===== src/rtl/interval_timer_ctrl.sv =====
// Interval timer: counts 0..period_reg, pulses tick on each terminal count,
// supports periodic and one-shot modes with pause/resume/abort.
module interval_timer_ctrl #(
  parameter int WIDTH = 8
) (
  input  logic             clk,
  input  logic             rst,
  input  logic             cfg_load,
  input  logic [WIDTH-1:0] cfg_period,
  input  logic             cfg_mode,
  input  logic             start,
  input  logic             stop,
  output logic [WIDTH-1:0] count,
  output logic             busy,
  output logic             tick,
  output logic             done
);

  typedef enum logic [1:0] {S_IDLE, S_RUN, S_HOLD, S_DONE} state_e;

  localparam logic [WIDTH-1:0] ONE = WIDTH'(1);

  state_e           state_q, state_d;
  logic [WIDTH-1:0] count_q, count_d;
  logic [WIDTH-1:0] period_q, period_d;
  logic             mode_q, mode_d;
  logic             tick_q, tick_d;

  always_comb begin
    state_d  = state_q;
    count_d  = count_q;
    period_d = period_q;
    mode_d   = mode_q;
    tick_d   = 1'b0;

    // Config is only accepted while the counter is not in flight.
    if (cfg_load && (state_q == S_IDLE || state_q == S_DONE)) begin
      period_d = cfg_period;
      mode_d   = cfg_mode;
    end

    case (state_q)
      S_IDLE: begin
        count_d = '0;
        if (start && !stop) state_d = S_RUN;
      end
      S_RUN: begin
        // A stop on the terminal cycle defers the tick until after resume.
        if (stop) begin
          state_d = S_HOLD;
        end else if (count_q == period_q) begin
          tick_d = 1'b1;
          if (mode_q) count_d = '0;
          else        state_d = S_DONE;
        end else begin
          count_d = count_q + ONE;
        end
      end
      S_HOLD: begin
        if (stop) begin
          state_d = S_IDLE;
          count_d = '0;
        end else if (start) begin
          state_d = S_RUN;
        end
      end
      S_DONE: begin
        if (stop) begin
          state_d = S_IDLE;
          count_d = '0;
        end else if (start) begin
          state_d = S_RUN;
          count_d = '0;
        end
      end
      default: begin
        state_d = S_IDLE;
        count_d = '0;
      end
    endcase
  end

  always_ff @(posedge clk) begin
    if (rst) begin
      state_q  <= S_IDLE;
      count_q  <= '0;
      tick_q   <= 1'b0;
      period_q <= '1;
      mode_q   <= 1'b0;
    end else begin
      state_q  <= state_d;
      count_q  <= count_d;
      tick_q   <= tick_d;
      period_q <= period_d;
      mode_q   <= mode_d;
    end
  end

  assign count = count_q;
  assign tick  = tick_q;
  assign busy  = (state_q == S_RUN);
  assign done  = (state_q == S_DONE);

endmodule


===== config.mk =====
export PLATFORM = ihp-sg13g2
export DESIGN_NAME = interval_timer_ctrl
export DESIGN_NICKNAME = d
export VERILOG_FILES = /design/src/rtl/interval_timer_ctrl.sv
export SDC_FILE = /design/constraint.sdc
export NUM_CORES = 1
export LEC_CHECK = 0
export ABC_AREA = 1
export BUFFER_PORTS_ARGS = -buffer_cell sg13g2_buf_2
export CELL_PAD_IN_SITES_DETAIL_PLACEMENT = 0
export CELL_PAD_IN_SITES_GLOBAL_PLACEMENT = 1
export CORE_MARGIN = 20
export CORE_UTILIZATION = 42
export DETAILED_ROUTE_END_ITERATION = 10
export PLACE_DENSITY = 0.85
export SYNTH_ARGS = -nofsm -noshare
export SYNTH_HDL_FRONTEND = slang
export SYNTH_SLANG_ARGS = --single-unit

===== constraint.sdc =====
create_clock -name clk -period 1.4 [get_ports clk]
set_input_delay 0.07 -clock clk [delete_from_list [all_inputs] [get_ports clk]]
set_output_delay 0.07 -clock clk [all_outputs]
set_load 0.02 [all_outputs]

===== ihp-sg13g2_excerpts/config.mk =====
# From ihp-sg13g2/config.mk (excerpt)
# The design's config.mk overrides what is set with ?=.
export DONT_USE_CELLS += \
sg13g2_lgcp_1 \
sg13g2_sighold \
sg13g2_slgcp_1 \
sg13g2_dfrbp_2
export MIN_ROUTING_LAYER    ?= Metal2
export MAX_ROUTING_LAYER    ?= Metal5

===== ihp-sg13g2_excerpts/tech.lef =====
# From ihp-sg13g2/lef/sg13g2_tech.lef (excerpt)
LAYER Metal2
  TYPE ROUTING ;
  DIRECTION VERTICAL ;
  PITCH 0.48 ;
  WIDTH 0.20 ;
END Metal2
LAYER Metal3
  TYPE ROUTING ;
  DIRECTION HORIZONTAL ;
  PITCH 0.42 ;
  WIDTH 0.20 ;
END Metal3
LAYER Metal4
  TYPE ROUTING ;
  DIRECTION VERTICAL ;
  PITCH 0.48 ;
  WIDTH 0.20 ;
END Metal4
LAYER Metal5
  TYPE ROUTING ;
  DIRECTION HORIZONTAL ;
  PITCH 0.42 ;
  WIDTH 0.20 ;
END Metal5
# From ihp-sg13g2/lef/sg13g2_stdcell.lef (excerpt)
SITE CoreSite
  CLASS CORE ;
  SIZE 0.48 BY 3.78 ;
END CoreSite

===== ihp-sg13g2_excerpts/setRC.tcl =====
# From ihp-sg13g2/setRC.tcl (excerpt)
# kohm/um and pF/um, for estimates until the routed wires are extracted.
set_layer_rc -layer Metal2 -resistance 2.53519E-03 -capacitance 1.69121E-04
set_layer_rc -layer Metal3 -resistance 1.54329E-03 -capacitance 1.82832E-04
set_layer_rc -layer Metal4 -resistance 6.31424E-04 -capacitance 1.66454E-04
set_layer_rc -layer Metal5 -resistance 6.84051E-04 -capacitance 8.57431E-05
set_wire_rc -signal -resistance 2.07259E-03 -capacitance 1.73072E-04
set_wire_rc -clock -resistance 2.48603E-03 -capacitance 1.44812E-04

===== ihp-sg13g2_excerpts/cells.lib =====
/* An excerpt, not the whole library; the values are those that the flow read. Cells: for some kinds
   of gate, the type with the most total area after synthesis of the first run. Some cells of the
   worst setup path after layout of the first run are included. Some of that path's arcs have their
   delay table, with only the index points near the path's slews and loads. Of an arc's conditions,
   only those that set its delay on the path are kept. Further tables are examples, with their first
   few index points only. Everything else is left out. */
/* ihp-sg13g2/lib/sg13g2_stdcell_typ_1p20V_25C.lib */
library (sg13g2_stdcell_typ_1p20V_25C) {
  delay_model : table_lookup;
  capacitive_load_unit (1,pf);
  leakage_power_unit : "1pW";
  time_unit : "1ns";
  voltage_unit : "1V";
  nom_temperature : 25;
  nom_voltage : 1.2;
  operating_conditions (sg13g2_stdcell_typ_1p20V_25C) {
    process : 1;
    temperature : 25;
    voltage : 1.2;
  }
  power_lut_template (POWER_7x7ds1) {
    variable_1 : input_transition_time;
    variable_2 : total_output_net_capacitance;
  }
  lu_table_template (TIMING_DELAY_7x7ds1) {
    variable_1 : input_net_transition;
    variable_2 : total_output_net_capacitance;
  }
  power_lut_template (passive_POWER_7x1ds1) {
    variable_1 : input_transition_time;
  }
  cell (sg13g2_a21oi_1) {
    area : 9.072;
    cell_leakage_power : 114.477;
    pin (Y) {
      direction : "output";
      function : "!((A1*A2)+B1)";
      max_capacitance : 0.3;
    }
    pin (A1) {
      direction : "input";
      capacitance : 0.00301392;
    }
    pin (A2) {
      direction : "input";
      capacitance : 0.00304949;
    }
    pin (B1) {
      direction : "input";
      capacitance : 0.00287829;
    }
  }
  cell (sg13g2_buf_1) {
    area : 7.2576;
    pin (X) {
      direction : "output";
      function : "A";
      max_capacitance : 0.3;
      timing () {
        related_pin : "A";
        timing_sense : positive_unate;
        timing_type : combinational;
        cell_fall (TIMING_DELAY_7x7ds1) {
          index_1 ("0.0186, 0.0966");
          index_2 ("0.001, 0.0234, 0.039, 0.0648");
          values ( \
            "0.0526983, 0.107891, 0.142774, 0.200168", \
            "0.0854813, 0.142136, 0.177085, 0.234525" \
          );
        }
      }
    }
    pin (A) {
      direction : "input";
      capacitance : 0.00226339;
    }
  }
  cell (sg13g2_dfrbpq_1) {
    area : 48.9888;
    cell_leakage_power : 510.516;
    pin (Q) {
      direction : "output";
      function : "IQ";
      max_capacitance : 0.3;
      timing () {
        related_pin : "CLK";
        timing_sense : non_unate;
        timing_type : rising_edge;
        cell_rise (TIMING_DELAY_7x7ds1) {
          index_1 ("0.0186, 0.0966, 0.174");
          index_2 ("0.0234, 0.039");
          values ( \
            "0.221556, 0.264872", \
            "0.259702, 0.303134", \
            "0.28525, 0.328671" \
          );
        }
      }
    }
    pin (CLK) {
      direction : "input";
      capacitance : 0.00276968;
      internal_power () {
        rise_power (passive_POWER_7x1ds1) {
          index_1 ("0.0186, 0.0966");
          values ( \
            "0.0110468, 0.0106605" \
          );
        }
      }
    }
    pin (D) {
      direction : "input";
      capacitance : 0.00141962;
    }
    pin (RESET_B) {
      direction : "input";
      capacitance : 0.00508666;
    }
    ff (IQ,IQN) {
      clear : "RESET_B'";
      clocked_on : "CLK";
      next_state : "D";
    }
  }
  cell (sg13g2_inv_1) {
    area : 5.4432;
    cell_leakage_power : 63.0032;
    pin (Y) {
      direction : "output";
      function : "!(A)";
      max_capacitance : 0.3;
    }
    pin (A) {
      direction : "input";
      capacitance : 0.00286745;
    }
  }
  cell (sg13g2_nand2_1) {
    area : 7.2576;
    cell_leakage_power : 81.2456;
    pin (Y) {
      direction : "output";
      function : "!(A*B)";
      max_capacitance : 0.3;
      internal_power () {
        related_pin : "B";
        rise_power (POWER_7x7ds1) {
          index_1 ("0.0186, 0.0966");
          index_2 ("0.001, 0.0234, 0.039");
          values ( \
            "0.00191815, 0.00206323, 0.00203896", \
            "0.00176814, 0.00192937, 0.00193448" \
          );
        }
      }
    }
    pin (A) {
      direction : "input";
      capacitance : 0.00288593;
    }
    pin (B) {
      direction : "input";
      capacitance : 0.00297812;
    }
  }
  cell (sg13g2_nand3_1) {
    area : 9.072;
    pin (Y) {
      direction : "output";
      function : "!(A*B*C)";
      max_capacitance : 0.3;
      timing () {
        related_pin : "A";
        timing_sense : negative_unate;
        timing_type : combinational;
        cell_fall (TIMING_DELAY_7x7ds1) {
          index_1 ("0.0186, 0.0966");
          index_2 ("0.001, 0.0234");
          values ( \
            "0.0439296, 0.180243", \
            "0.0694206, 0.217081" \
          );
        }
      }
    }
    pin (A) {
      direction : "input";
      capacitance : 0.00287977;
    }
    pin (B) {
      direction : "input";
      capacitance : 0.00300949;
    }
    pin (C) {
      direction : "input";
      capacitance : 0.00297917;
    }
  }
  cell (sg13g2_nor2_1) {
    area : 7.2576;
    pin (Y) {
      direction : "output";
      function : "!(A+B)";
      max_capacitance : 0.3;
      timing () {
        related_pin : "A";
        timing_sense : negative_unate;
        timing_type : combinational;
        cell_rise (TIMING_DELAY_7x7ds1) {
          index_1 ("0.0186, 0.0966, 0.174");
          index_2 ("0.001, 0.0234");
          values ( \
            "0.0419479, 0.172917", \
            "0.0656106, 0.20404", \
            "0.078468, 0.231196" \
          );
        }
      }
    }
    pin (A) {
      direction : "input";
      capacitance : 0.00304068;
    }
    pin (B) {
      direction : "input";
      capacitance : 0.00291906;
    }
  }
  cell (sg13g2_xnor2_1) {
    area : 14.5152;
    cell_leakage_power : 194.767;
    pin (Y) {
      direction : "output";
      function : "!(A^B)";
      max_capacitance : 0.3;
      timing () {
        related_pin : "A";
        timing_sense : positive_unate;
        timing_type : combinational;
        when : "B";
        cell_rise (TIMING_DELAY_7x7ds1) {
          index_1 ("0.0966, 0.174");
          index_2 ("0.001, 0.0234");
          values ( \
            "0.10391, 0.172873", \
            "0.125105, 0.195179" \
          );
        }
      }
    }
    pin (A) {
      direction : "input";
      capacitance : 0.00562179;
    }
    pin (B) {
      direction : "input";
      capacitance : 0.00508831;
    }
  }
}

## After elaboration in Yosys (flattened, before gate mapping)

Cells that the tools add are included.

| storage, ports and cells | value |
|---|---|
| bits of input ports | 14 |
| output and inout port bits | 11 |
| word-level logic and storage cells | 43 |
| register bits | 20 |

| operators by class | value |
|---|---|
| bitwise gates (word level) | 1 |
| reduce and logical (&&, ||, !) cells | 9 |
| add/subtract/negate cells | 1 |
| equality and inequality tests | 12 |
| multiplexer cells | 15 |

Operators by type and width:

| kind | number |
|---|---|
| 8-bit 2-to-1 mux | 6 |
| 8-bit one-hot mux with 4 select lines | 1 |
| 2-bit 2-to-1 mux | 6 |
| 3-bit inequality test, second input constant | 3 |
| 8-bit by 1-bit adder with 8-bit output, second input constant | 1 |
| 8-bit == test | 1 |
| 4-bit AND reduction | 2 |
| 2-bit one-hot mux with 3 select lines | 1 |
| 2-bit == test, second input constant | 2 |
| 2-bit inequality test, second input constant | 2 |
| 3-bit by 1-bit inequality test with 1-bit output, second input constant | 1 |
| 3-bit by 2-bit inequality test with 1-bit output, second input constant | 1 |
| 3-bit OR reduction | 1 |
| 2-bit by 1-bit == test with 1-bit output, second input constant | 1 |
| 1-bit logical AND | 2 |
| 2-bit zero test | 1 |
| 2-bit by 1-bit inequality test with 1-bit output, second input constant | 1 |
| 2-bit OR reduction | 1 |
| 1-bit zero test | 1 |
| 1-bit logical OR | 1 |
| 1-bit 2-to-1 mux | 1 |
| 1-bit inverter | 1 |

## Longest topological paths before layout

Gate-level depths: netlist of the first run.

| logic depth | value |
|---|---|
| word-level depth | 4 |
| depth in mapped cells | 10 |
| gate-level depth less buffers | 10 |

## Worst setup path after synthesis of the first run

Ideal clock, no wire load.

| timing path | value |
|---|---|
| kind | flip-flop to flip-flop |
| start point | register count_q[3], in the netlist count[3] |
| end point | register count_q[0], in the netlist count[0] |
| clock period less this slack | 1.097 ns |
| arrival | 0.978 ns |
| path buffers | 0 |
| path slack | 0.303 ns |
| stages on the path, launching flop included | 11 |
| cells stage by stage | dfrbpq_1 > xnor2_1 > nand2_1 > nor2_2 > nand3_1 > nand2_1 > nand2_2 > nand2_2 > inv_2 > nor2_1 > nor2_1 |

| on the way | value |
|---|---|
| cells in the longest elaborated chain, start to end | 4 |
| elaborated cells between the ends (all ways) | 6 |

Ends and longest elaborated chain:

| item | RTL line | RTL |
|---|---|---|
| start, declared | 24 | `logic [WIDTH-1:0] count_q, count_d;` |
| start signal, assigned | 92 | `count_q <= count_d;` |
| 8-bit == test (*) | 51 | `end else if (count_q == period_q) begin` |
| 8-bit 2-to-1 mux | 51 |  |
| 8-bit 2-to-1 mux | 49 | `if (stop) begin` |
| 8-bit one-hot mux with 4 select lines | 42 | `case (state_q)` |

Every way passes the cells marked *; elsewhere a longest branch is shown, timed or not. The select of a mux whose other input is x is not followed.
A chain may end at the register's enable or synchronous reset.

## Worst setup path after layout of the first run

| timing path | value |
|---|---|
| start point | register count_q[0], in the netlist count[0] |
| end point | register count_q[7], in the netlist count[7] |

| on the way | value |
|---|---|
| cells in the longest elaborated chain, start to end | 4 |
| elaborated cells between the ends (all ways) | 7 |

Ends and longest elaborated chain:

| item | RTL line |
|---|---|
| 8-bit by 1-bit adder with 8-bit output or 8-bit == test (tied branches) | 56, 51 |
| 8-bit 2-to-1 mux | 51 |
| 8-bit 2-to-1 mux | 49 |
| 8-bit one-hot mux with 4 select lines | 42 |

Several ways; a longest one is shown, not always the timed one. The select of a mux whose other input is x is not followed.

## Cells and area after synthesis of the first run, for the excerpt's cell types

Cells by type:

| cell type | number | area (um2) |
|---|---|---|
| dfrbpq_1 | 20 | 979.8 |
| nand2_1 | 24 | 174.2 |
| xnor2_1 | 11 | 159.7 |
| a21oi_1 | 15 | 136.1 |
| nand3_1 | 14 | 127.0 |
| inv_1 | 19 | 103.4 |
| nor2_1 | 13 | 94.3 |
| buf_1 | 3 | 21.8 |
| other types (12) | 29 | 293.9 |
| total | 148 | 2,090.2 |

## Slew, load and delay along the final worst setup path of the first run

With extracted wires. A load is pins plus wire; the timer also models wire resistance, so a delay can differ from the table's value at that load.

| start of the path | value |
|---|---|
| kind | flip-flop to flip-flop |
| clock arrival at the launching flip-flop | 0.1864 ns |

Arc by arc:

| cell type | arc | transitions | wire delay to the input (ns) | slew at the input (ns) | fanout | output load (pF) | arc delay (ns) | output arrival (ns) |
|---|---|---|---|---|---|---|---|---|
| dfrbpq_1 | CLK->Q | rise->rise | 0.0000 | 0.0396 | 6 | 0.0297 | 0.2490 | 0.4354 |
| xnor2_1 | A->Y | rise->rise | 0.0004 | 0.1259 | 1 | 0.0036 | 0.1200 | 0.5559 |
| nand2_1 | B->Y | rise->fall | 0.0000 | 0.0688 | 1 | 0.0097 | 0.0901 | 0.6460 |
| nor2_2 | A->Y | fall->rise | 0.0001 | 0.0729 | 2 | 0.0096 | 0.0833 | 0.7294 |
| nand3_1 | A->Y | rise->fall | 0.0001 | 0.0608 | 2 | 0.0077 | 0.1000 | 0.8296 |
| nand2_1 | A->Y | fall->rise | 0.0001 | 0.0892 | 1 | 0.0072 | 0.0648 | 0.8945 |
| nand2_2 | A->Y | rise->fall | 0.0001 | 0.0506 | 5 | 0.0226 | 0.0876 | 0.9822 |
| buf_1 | A->X | fall->fall | 0.0002 | 0.0859 | 6 | 0.0250 | 0.1408 | 1.1232 |
| nand3_1 | A->Y | fall->rise | 0.0001 | 0.0837 | 1 | 0.0035 | 0.0542 | 1.1775 |
| nand2_1 | A->Y | rise->fall | 0.0000 | 0.0421 | 1 | 0.0039 | 0.0498 | 1.2273 |
| nor2_1 | A->Y | fall->rise | 0.0000 | 0.0466 | 1 | 0.0019 | 0.0559 | 1.2832 |

| end of the path | value |
|---|---|
| arrival | 1.2832 ns |
| required time | 1.4710 ns |
| path slack | 0.1878 ns |

==> summary.txt, run 1 <==
Outcome
  – Status: complete, no violations

Clock tree
  – CTS Buf Count: 5
  – Worst-path clk slew: 0.04 ns
  – # resized after CTS: 0
  – Number of hold buffers added after CTS: 0
  – Clock Latency Late Sink: 0.19 ns
  – CTS tree: done
  – Root Driver: buf_4
  – Post-CTS setup buffer count: 0
  – CTS sink cnt: 20
  – CTS max path bufs: 2
  – H-tree depth: 2

Power
  – Int Pwr: 1.011 mW
  – Flop pwr share: 0.662
  – Switch Pwr: 255.7 uW
  – Cell area power density: 498.8 nW/um^2
  – Leak: 131.2 nW
  – Combinational fraction of design power: 0.136
  – Clock Power Share: 0.202
  – Switching Fraction: 0.2018
  – Worst IR Drop VDD: 0.007073 V

Logic synthesis
  – Top cells by area, synth: dfrbpq_1 (47%), nand2_1 (8.3%), xnor2_1 (7.6%)
  – Unique masters post-synth: 20
  – Mapped Cells: 148
  – Sequential area share after synthesis: 0.4688
  – Synth area leader: dfrbpq_1
  – Syn avg cell area: 14.12 sq um
  – Synth warnings: 1
  – #FFs+latches synth: 20
  – Yosys top cell area share: 0.4688
  – Cell Area, Synth: 2090 sq um

Die
  – Initial Util: 0.4641
  – Row cnt: 17
  – Tapcell Cnt: 0
  – Die footprint: 12220 sq um
  – Die height: 110.5 um
  – Core area: 4503 sq um
  – Die Span X: 110.5 um
  – # IOs: 25

Timing
  – Setup TNS: 0 ns
  – Final setup viols: 0
  – Tcrit/Tclk final: 0.8659
  – Peak Freq: 824.9 MHz
  – Final hold violations: 0
  – RSZ-0062 raised after global routing: no
  – Slew headroom: 0.9015
  – Clock skew: 0.005533 ns
  – Fin. max-slew vios: 0
  – Min Clock Period, post-route: 1.212 ns
  – Pin slew with the least headroom to its limit: 0.2470 ns
  – Max-fanout violation count: 0

Global route
  – Global-route usage over all layers: 0.04654
  – Initial antenna violation count: 0
  – Largest net degree at the start of global routing: 9
  – First-pass GRT wire length: 6220 um
  – Vias in the first global route: 1060
  – Global route overflow: 0

Run
  – # Max-Cap Violations: 0

Detailed routing
  – Drt first pass iters: 4
  – Antenna Violating Nets Remaining: 0
  – Via count: 995
  – DRC: 0
  – Drt total wl: 3758 um
  – Vias per cell: 5.000
  – Initial DRC Count: 57
  – WL/cell: 18.88 um

Critical path
  – Worst Path Class, Setup: reg -> reg
  – Worst Path Required: 1.47 ns
  – Crit path arrival time: 1.28 ns
  – CP endpoint kind: register
  – Critical-path maximum fanout: 6
  – CP Launch Type: register

Placed design
  – Gp weighted congestion: 0.4974
  – DP HPWL: 3091 um
  – Buffers added on ports: 24
  – Dpl cell area: 2468 sq um

Layout
  – Synth-to-layout area growth: 21.53%
  – Post-Layout Inst Area: 2540 sq um
  – Share of cells above drive strength 1: 0.1910
  – Ant. Diodes: 0
  – Fin nets: 215
  – FILL cells: 275

Min path
  – HP Class: in -> reg
layout by cell type, fill, tap and decap left out:
cell type,n
buf_2,24
inv_1,19
buf_1,6
xnor2_1,11
dfrbpq_1,20
tiehi,20
nand2b_1,2
nor2_1,13
buf_4,5
nor4_1,1
nor2b_1,1
a21o_1,1
nor2b_2,2
a21oi_1,15
nor2_2,3
inv_2,1
and2_1,1
nand2_1,24
nand3_1,14
nand2_2,3
o21ai_1,11
xor2_1,2
synth_stat cells:
library cell and number:
inv_1 19, a21o_1 1, o21ai_1 11, nor2_2 3, and2_1 1, xnor2_1 11
inv_2 1, dfrbpq_1 20, tiehi 1, nor2b_2 2, nand2b_1 2, nor2_1 13
nand3_1 14, nor2b_1 1, nand2_2 3, xor2_1 2, a21oi_1 15, nor4_1 1
nand2_1 24, buf_1 3
through the flow:
stage               hold WS, ns  setup slack (ns)  cells    util  power [mW]
floorplan                0.1304            0.3034    167       -      0.9606
global placement         0.2214            0.2273    194  0.5479       1.013
detailed placement       0.2316            0.1907    194  0.5479       1.019
CTS                     0.02943            0.1747    199  0.5641       1.273
global route            0.03647           0.03319    199  0.5641       1.322
finish                  0.03462            0.1878    199  0.5641       1.267
critical path, stage by stage, from the launching register on:
cell and delay [ns]:
dfrbpq_1 0.25, xnor2_1 0.12, nand2_1 0.09, nor2_2 0.08, nand3_1 0.10, nand2_1 0.06
nand2_2 0.09, buf_1 0.14, nand3_1 0.05, nand2_1 0.05, nor2_1 0.06
power groups by stage:
| stage | combinational (mW) | clock (mW) | sequential, mW |
|---|---|---|---|
| final | 0.172 | 0.256 | 0.838 |
| after global routing | 0.198 | 0.282 | 0.843 |
| after CTS | 0.173 | 0.261 | 0.839 |
| after detailed placement | 0.172 | 0 | 0.847 |
| after global placement | 0.168 | 0 | 0.845 |
| after floorplan | 0.116 | 0 | 0.845 |
path summary, 6_finish.rpt:
path | from | end | slack, ns | cells past startpoint
setup reg to reg | count[0] | count[7] | 0.19 | 10
setup / recovery | count[0] | count[7] | 0.19 | 10
hold / removal | stop | tick | 0.03 | 2
hold reg to reg | mode_q | mode_q | 0.30 | 2
metal layers:
metal   part of all wire  GRT usage  wire length, um  vias up
Metal1                 -          -                -      573
Metal2              0.54     0.1217             2026      400
Metal3              0.43    0.07002             1627       22
Metal4             0.028   0.001174              105        0
Metal5                 0          0                0        -
sequential cells by signal, summed over array words and instances (netlist names):
signal / cells
mode_q: 1
count: 8
state_q: 2
tick: 1
period_q: 8
logic make-up after synthesis:
logic type                share of synthesized area
DFF                                          0.4688
other                                      0.003472
AOI/OAI and AO/OA                            0.1189
and+or+nand+nor                              0.2552
buffers and inverters                       0.06337
xor gates and xnor gates                    0.09028
final cells by class:
| type | instances | area, sq um | share of cell area |
|---|---|---|---|
| multi-input combinational | 104 | 970.7 | 0.3821 |
| inverter | 20 | 110.7 | 0.04357 |
| sequential | 20 | 979.8 | 0.3857 |
| timing repair buffer | 30 | 261.3 | 0.1029 |
| clock buffer | 5 | 72.58 | 0.02857 |
| tie | 20 | 145.2 | 0.05714 |
No activity file was read; power rests on OpenSTA's default activity.
==> run 2, diff against run 1 <==
--- a/config.mk
+++ b/config.mk
@@ -9,10 +9,10 @@
 export BUFFER_PORTS_ARGS = -buffer_cell sg13g2_buf_2
 export CELL_PAD_IN_SITES_DETAIL_PLACEMENT = 0
 export CELL_PAD_IN_SITES_GLOBAL_PLACEMENT = 1
-export CORE_MARGIN = 20
-export CORE_UTILIZATION = 42
+export CORE_ASPECT_RATIO = 1.4
+export CORE_UTILIZATION = 30
 export DETAILED_ROUTE_END_ITERATION = 10
-export PLACE_DENSITY = 0.85
+export PLACE_DENSITY = 0.65
 export SYNTH_ARGS = -nofsm -noshare
 export SYNTH_HDL_FRONTEND = slang
 export SYNTH_SLANG_ARGS = --single-unit
==> summary.txt, run 2 (synthesis gave the netlist of run 1 again) <==
Placed design
  – Placed Instances: 196
  – Pre-CTS setup slack: 0.1677 ns
  – DP HPWL: 3202 um
  – Buffers added on ports: 24
  – Gp weighted congestion: 0.4844

Layout
  – FILL cells: 451
  – Synth-to-layout area growth: 22.22%
  – Fin nets: 217
  – Ant. Diodes: 0
  – Share of cells above drive strength 1: 0.1891
  – Most frequent cells in the layout: nand2_1 (24), buf_2 (24), dfrbpq_1 (20), tiehi (20), inv_1 (19)
  – Post-route insts no fill: 201

Global route
  – First-pass GRT wire length: 6148 um
  – Global-route usage over all layers: 0.04157
  – Initial antenna violation count: 0
  – Global route overflow: 0
  – Vias in the first global route: 1054
  – Largest net degree at the start of global routing: 9

Detailed routing
  – Detail Route Metal3 WL: 1632 um
  – DRC: 0
  – Vias per cell: 4.980
  – Antenna Violating Nets Remaining: 0
  – WL/cell: 19.26 um
  – Drt first pass iters: 4
  – Metal2 WL: 2146 um
  – Drt total wl: 3871 um
  – Via count: 1001
  – Initial DRC Count: 37
  – Metal4 routed WL: 91 um

Die
  – Die footprint: 14120 sq um
  – Tapcell Cnt: 0
  – Die Span X: 105.5 um
  – Initial Util: 0.3156
  – Row cnt: 25
  – # IOs: 25
  – Die height: 133.8 um
  – Core area: 6623 sq um

Clock tree
  – CTS max path bufs: 2
  – Worst-path clk slew: 0.04 ns
  – CTS tree: done
  – Post-CTS setup buffer count: 0
  – H-tree depth: 2
  – Root Driver: buf_4
  – # resized after CTS: 0
  – CTS Buf Count: 5
  – Clock Latency Late Sink: 0.19 ns
  – Number of hold buffers added after CTS: 0
  – CTS sink cnt: 20

Power
  – Cell area power density: 495.2 nW/um^2
  – Worst IR Drop VDD: 0.003532 V
  – Tot Pwr: 1.265 mW
  – Leak: 259.2 nW

Critical path
  – Critical-path maximum fanout: 6
  – CP endpoint kind: register
  – Crit path arrival time: 1.32 ns
  – Slowest stage cell on the critical path: dfrbpq_1
  – Crit path largest cell delay: 0.25 ns
  – Crit-path cells: nand3_1, nor2b_2, nand3_1, nor2_1, nand2_1, nand2_1, nand3_1, nand2_1, nor2_1
  – WP buf/inv: 0
  – CP Launch Type: register
  – CP top delay family: simple AND/OR/NAND/NOR gates
  – Worst Path Required: 1.47 ns
  – Worst Path Class, Setup: reg -> reg

Timing
  – Setup TNS: 0 ns
  – Fin. max-slew vios: 0
  – Final hold violations: 0
  – Max-fanout violation count: 0
  – RSZ-0062 raised after global routing: no
  – Final setup viols: 0
  – Min Clock Period, post-route: 1.249 ns
  – Pin slew with the least headroom to its limit: 0.2236 ns
  – Peak Freq: 800.4 MHz
  – Clock skew: 0.003141 ns
  – Slew headroom: 0.9108
  – Tcrit/Tclk final: 0.8924
  – Final worst slack: 0.1506 ns

Min path
  – HP Class: in -> reg

Outcome
  – Status: complete, no violations

Run
  – # Max-Cap Violations: 0
-- run 2: cell types whose count changed in the layout (fill, tap and decap cells not counted), sizes merged --
cell / change
buf: +2
-- run 2: routing by layer --
metal	part of all wire	vias to the layer above	global-route usage
Metal2	0.55	416	0.1039
Metal5	0	-	0
Metal4	0.024	0	0
Metal3	0.42	10	0.06646
Metal1	-	575	-
-- run 2: cell type report --
cell class                      instances  area (sq um)  area share
Sequential cell                        20         979.8      0.3835
Multi-Input combinational cell        104         970.7      0.3800
Clock buffer                            5         72.58     0.02841
Tie cell                               20         145.2     0.05682
Timing Repair Buffer                   32         275.8      0.1080
Inverter                               20         110.7     0.04332
-- run 2: power by group --
group          internal [mW]  switching (mW)  total, mW
Sequential             0.812          0.0253      0.837
Clock                  0.131           0.123      0.255
Combinational         0.0679           0.105      0.173
-- run 2: worst register-to-register path, stage delays in order, from the launching register on --
cell	delay, ns
dfrbpq_1	0.25
nand3_1	0.24
nor2b_2	0.12
nand3_1	0.13
nor2_1	0.12
nand2_1	0.07
nand2_1	0.05
nand3_1	0.08
nand2_1	0.05
nor2_1	0.04
-- run 2: path summary, 6_finish.rpt --
path | from | slack [ns] | cells after the start | endpoint
worst max-delay path | count[1] | 0.15 | 9 | count[7]
worst min-delay path | stop | 0.04 | 2 | tick
worst max register to register | count[1] | 0.15 | 9 | count[7]
worst min register to register | mode_q | 0.31 | 2 | mode_q
-- run 2: stage by stage --
step	cell area [sq um]	util	hold WS, ns
2_1_floorplan	2228	-	0.1304
3_3_place_gp	2482	0.3748	0.2270
3_5_place_dp	2482	0.3748	0.2272
4_1_cts	2555	0.3858	0.02389
5_1_grt	2555	0.3858	0.02296
6_report	2555	0.3858	0.03580
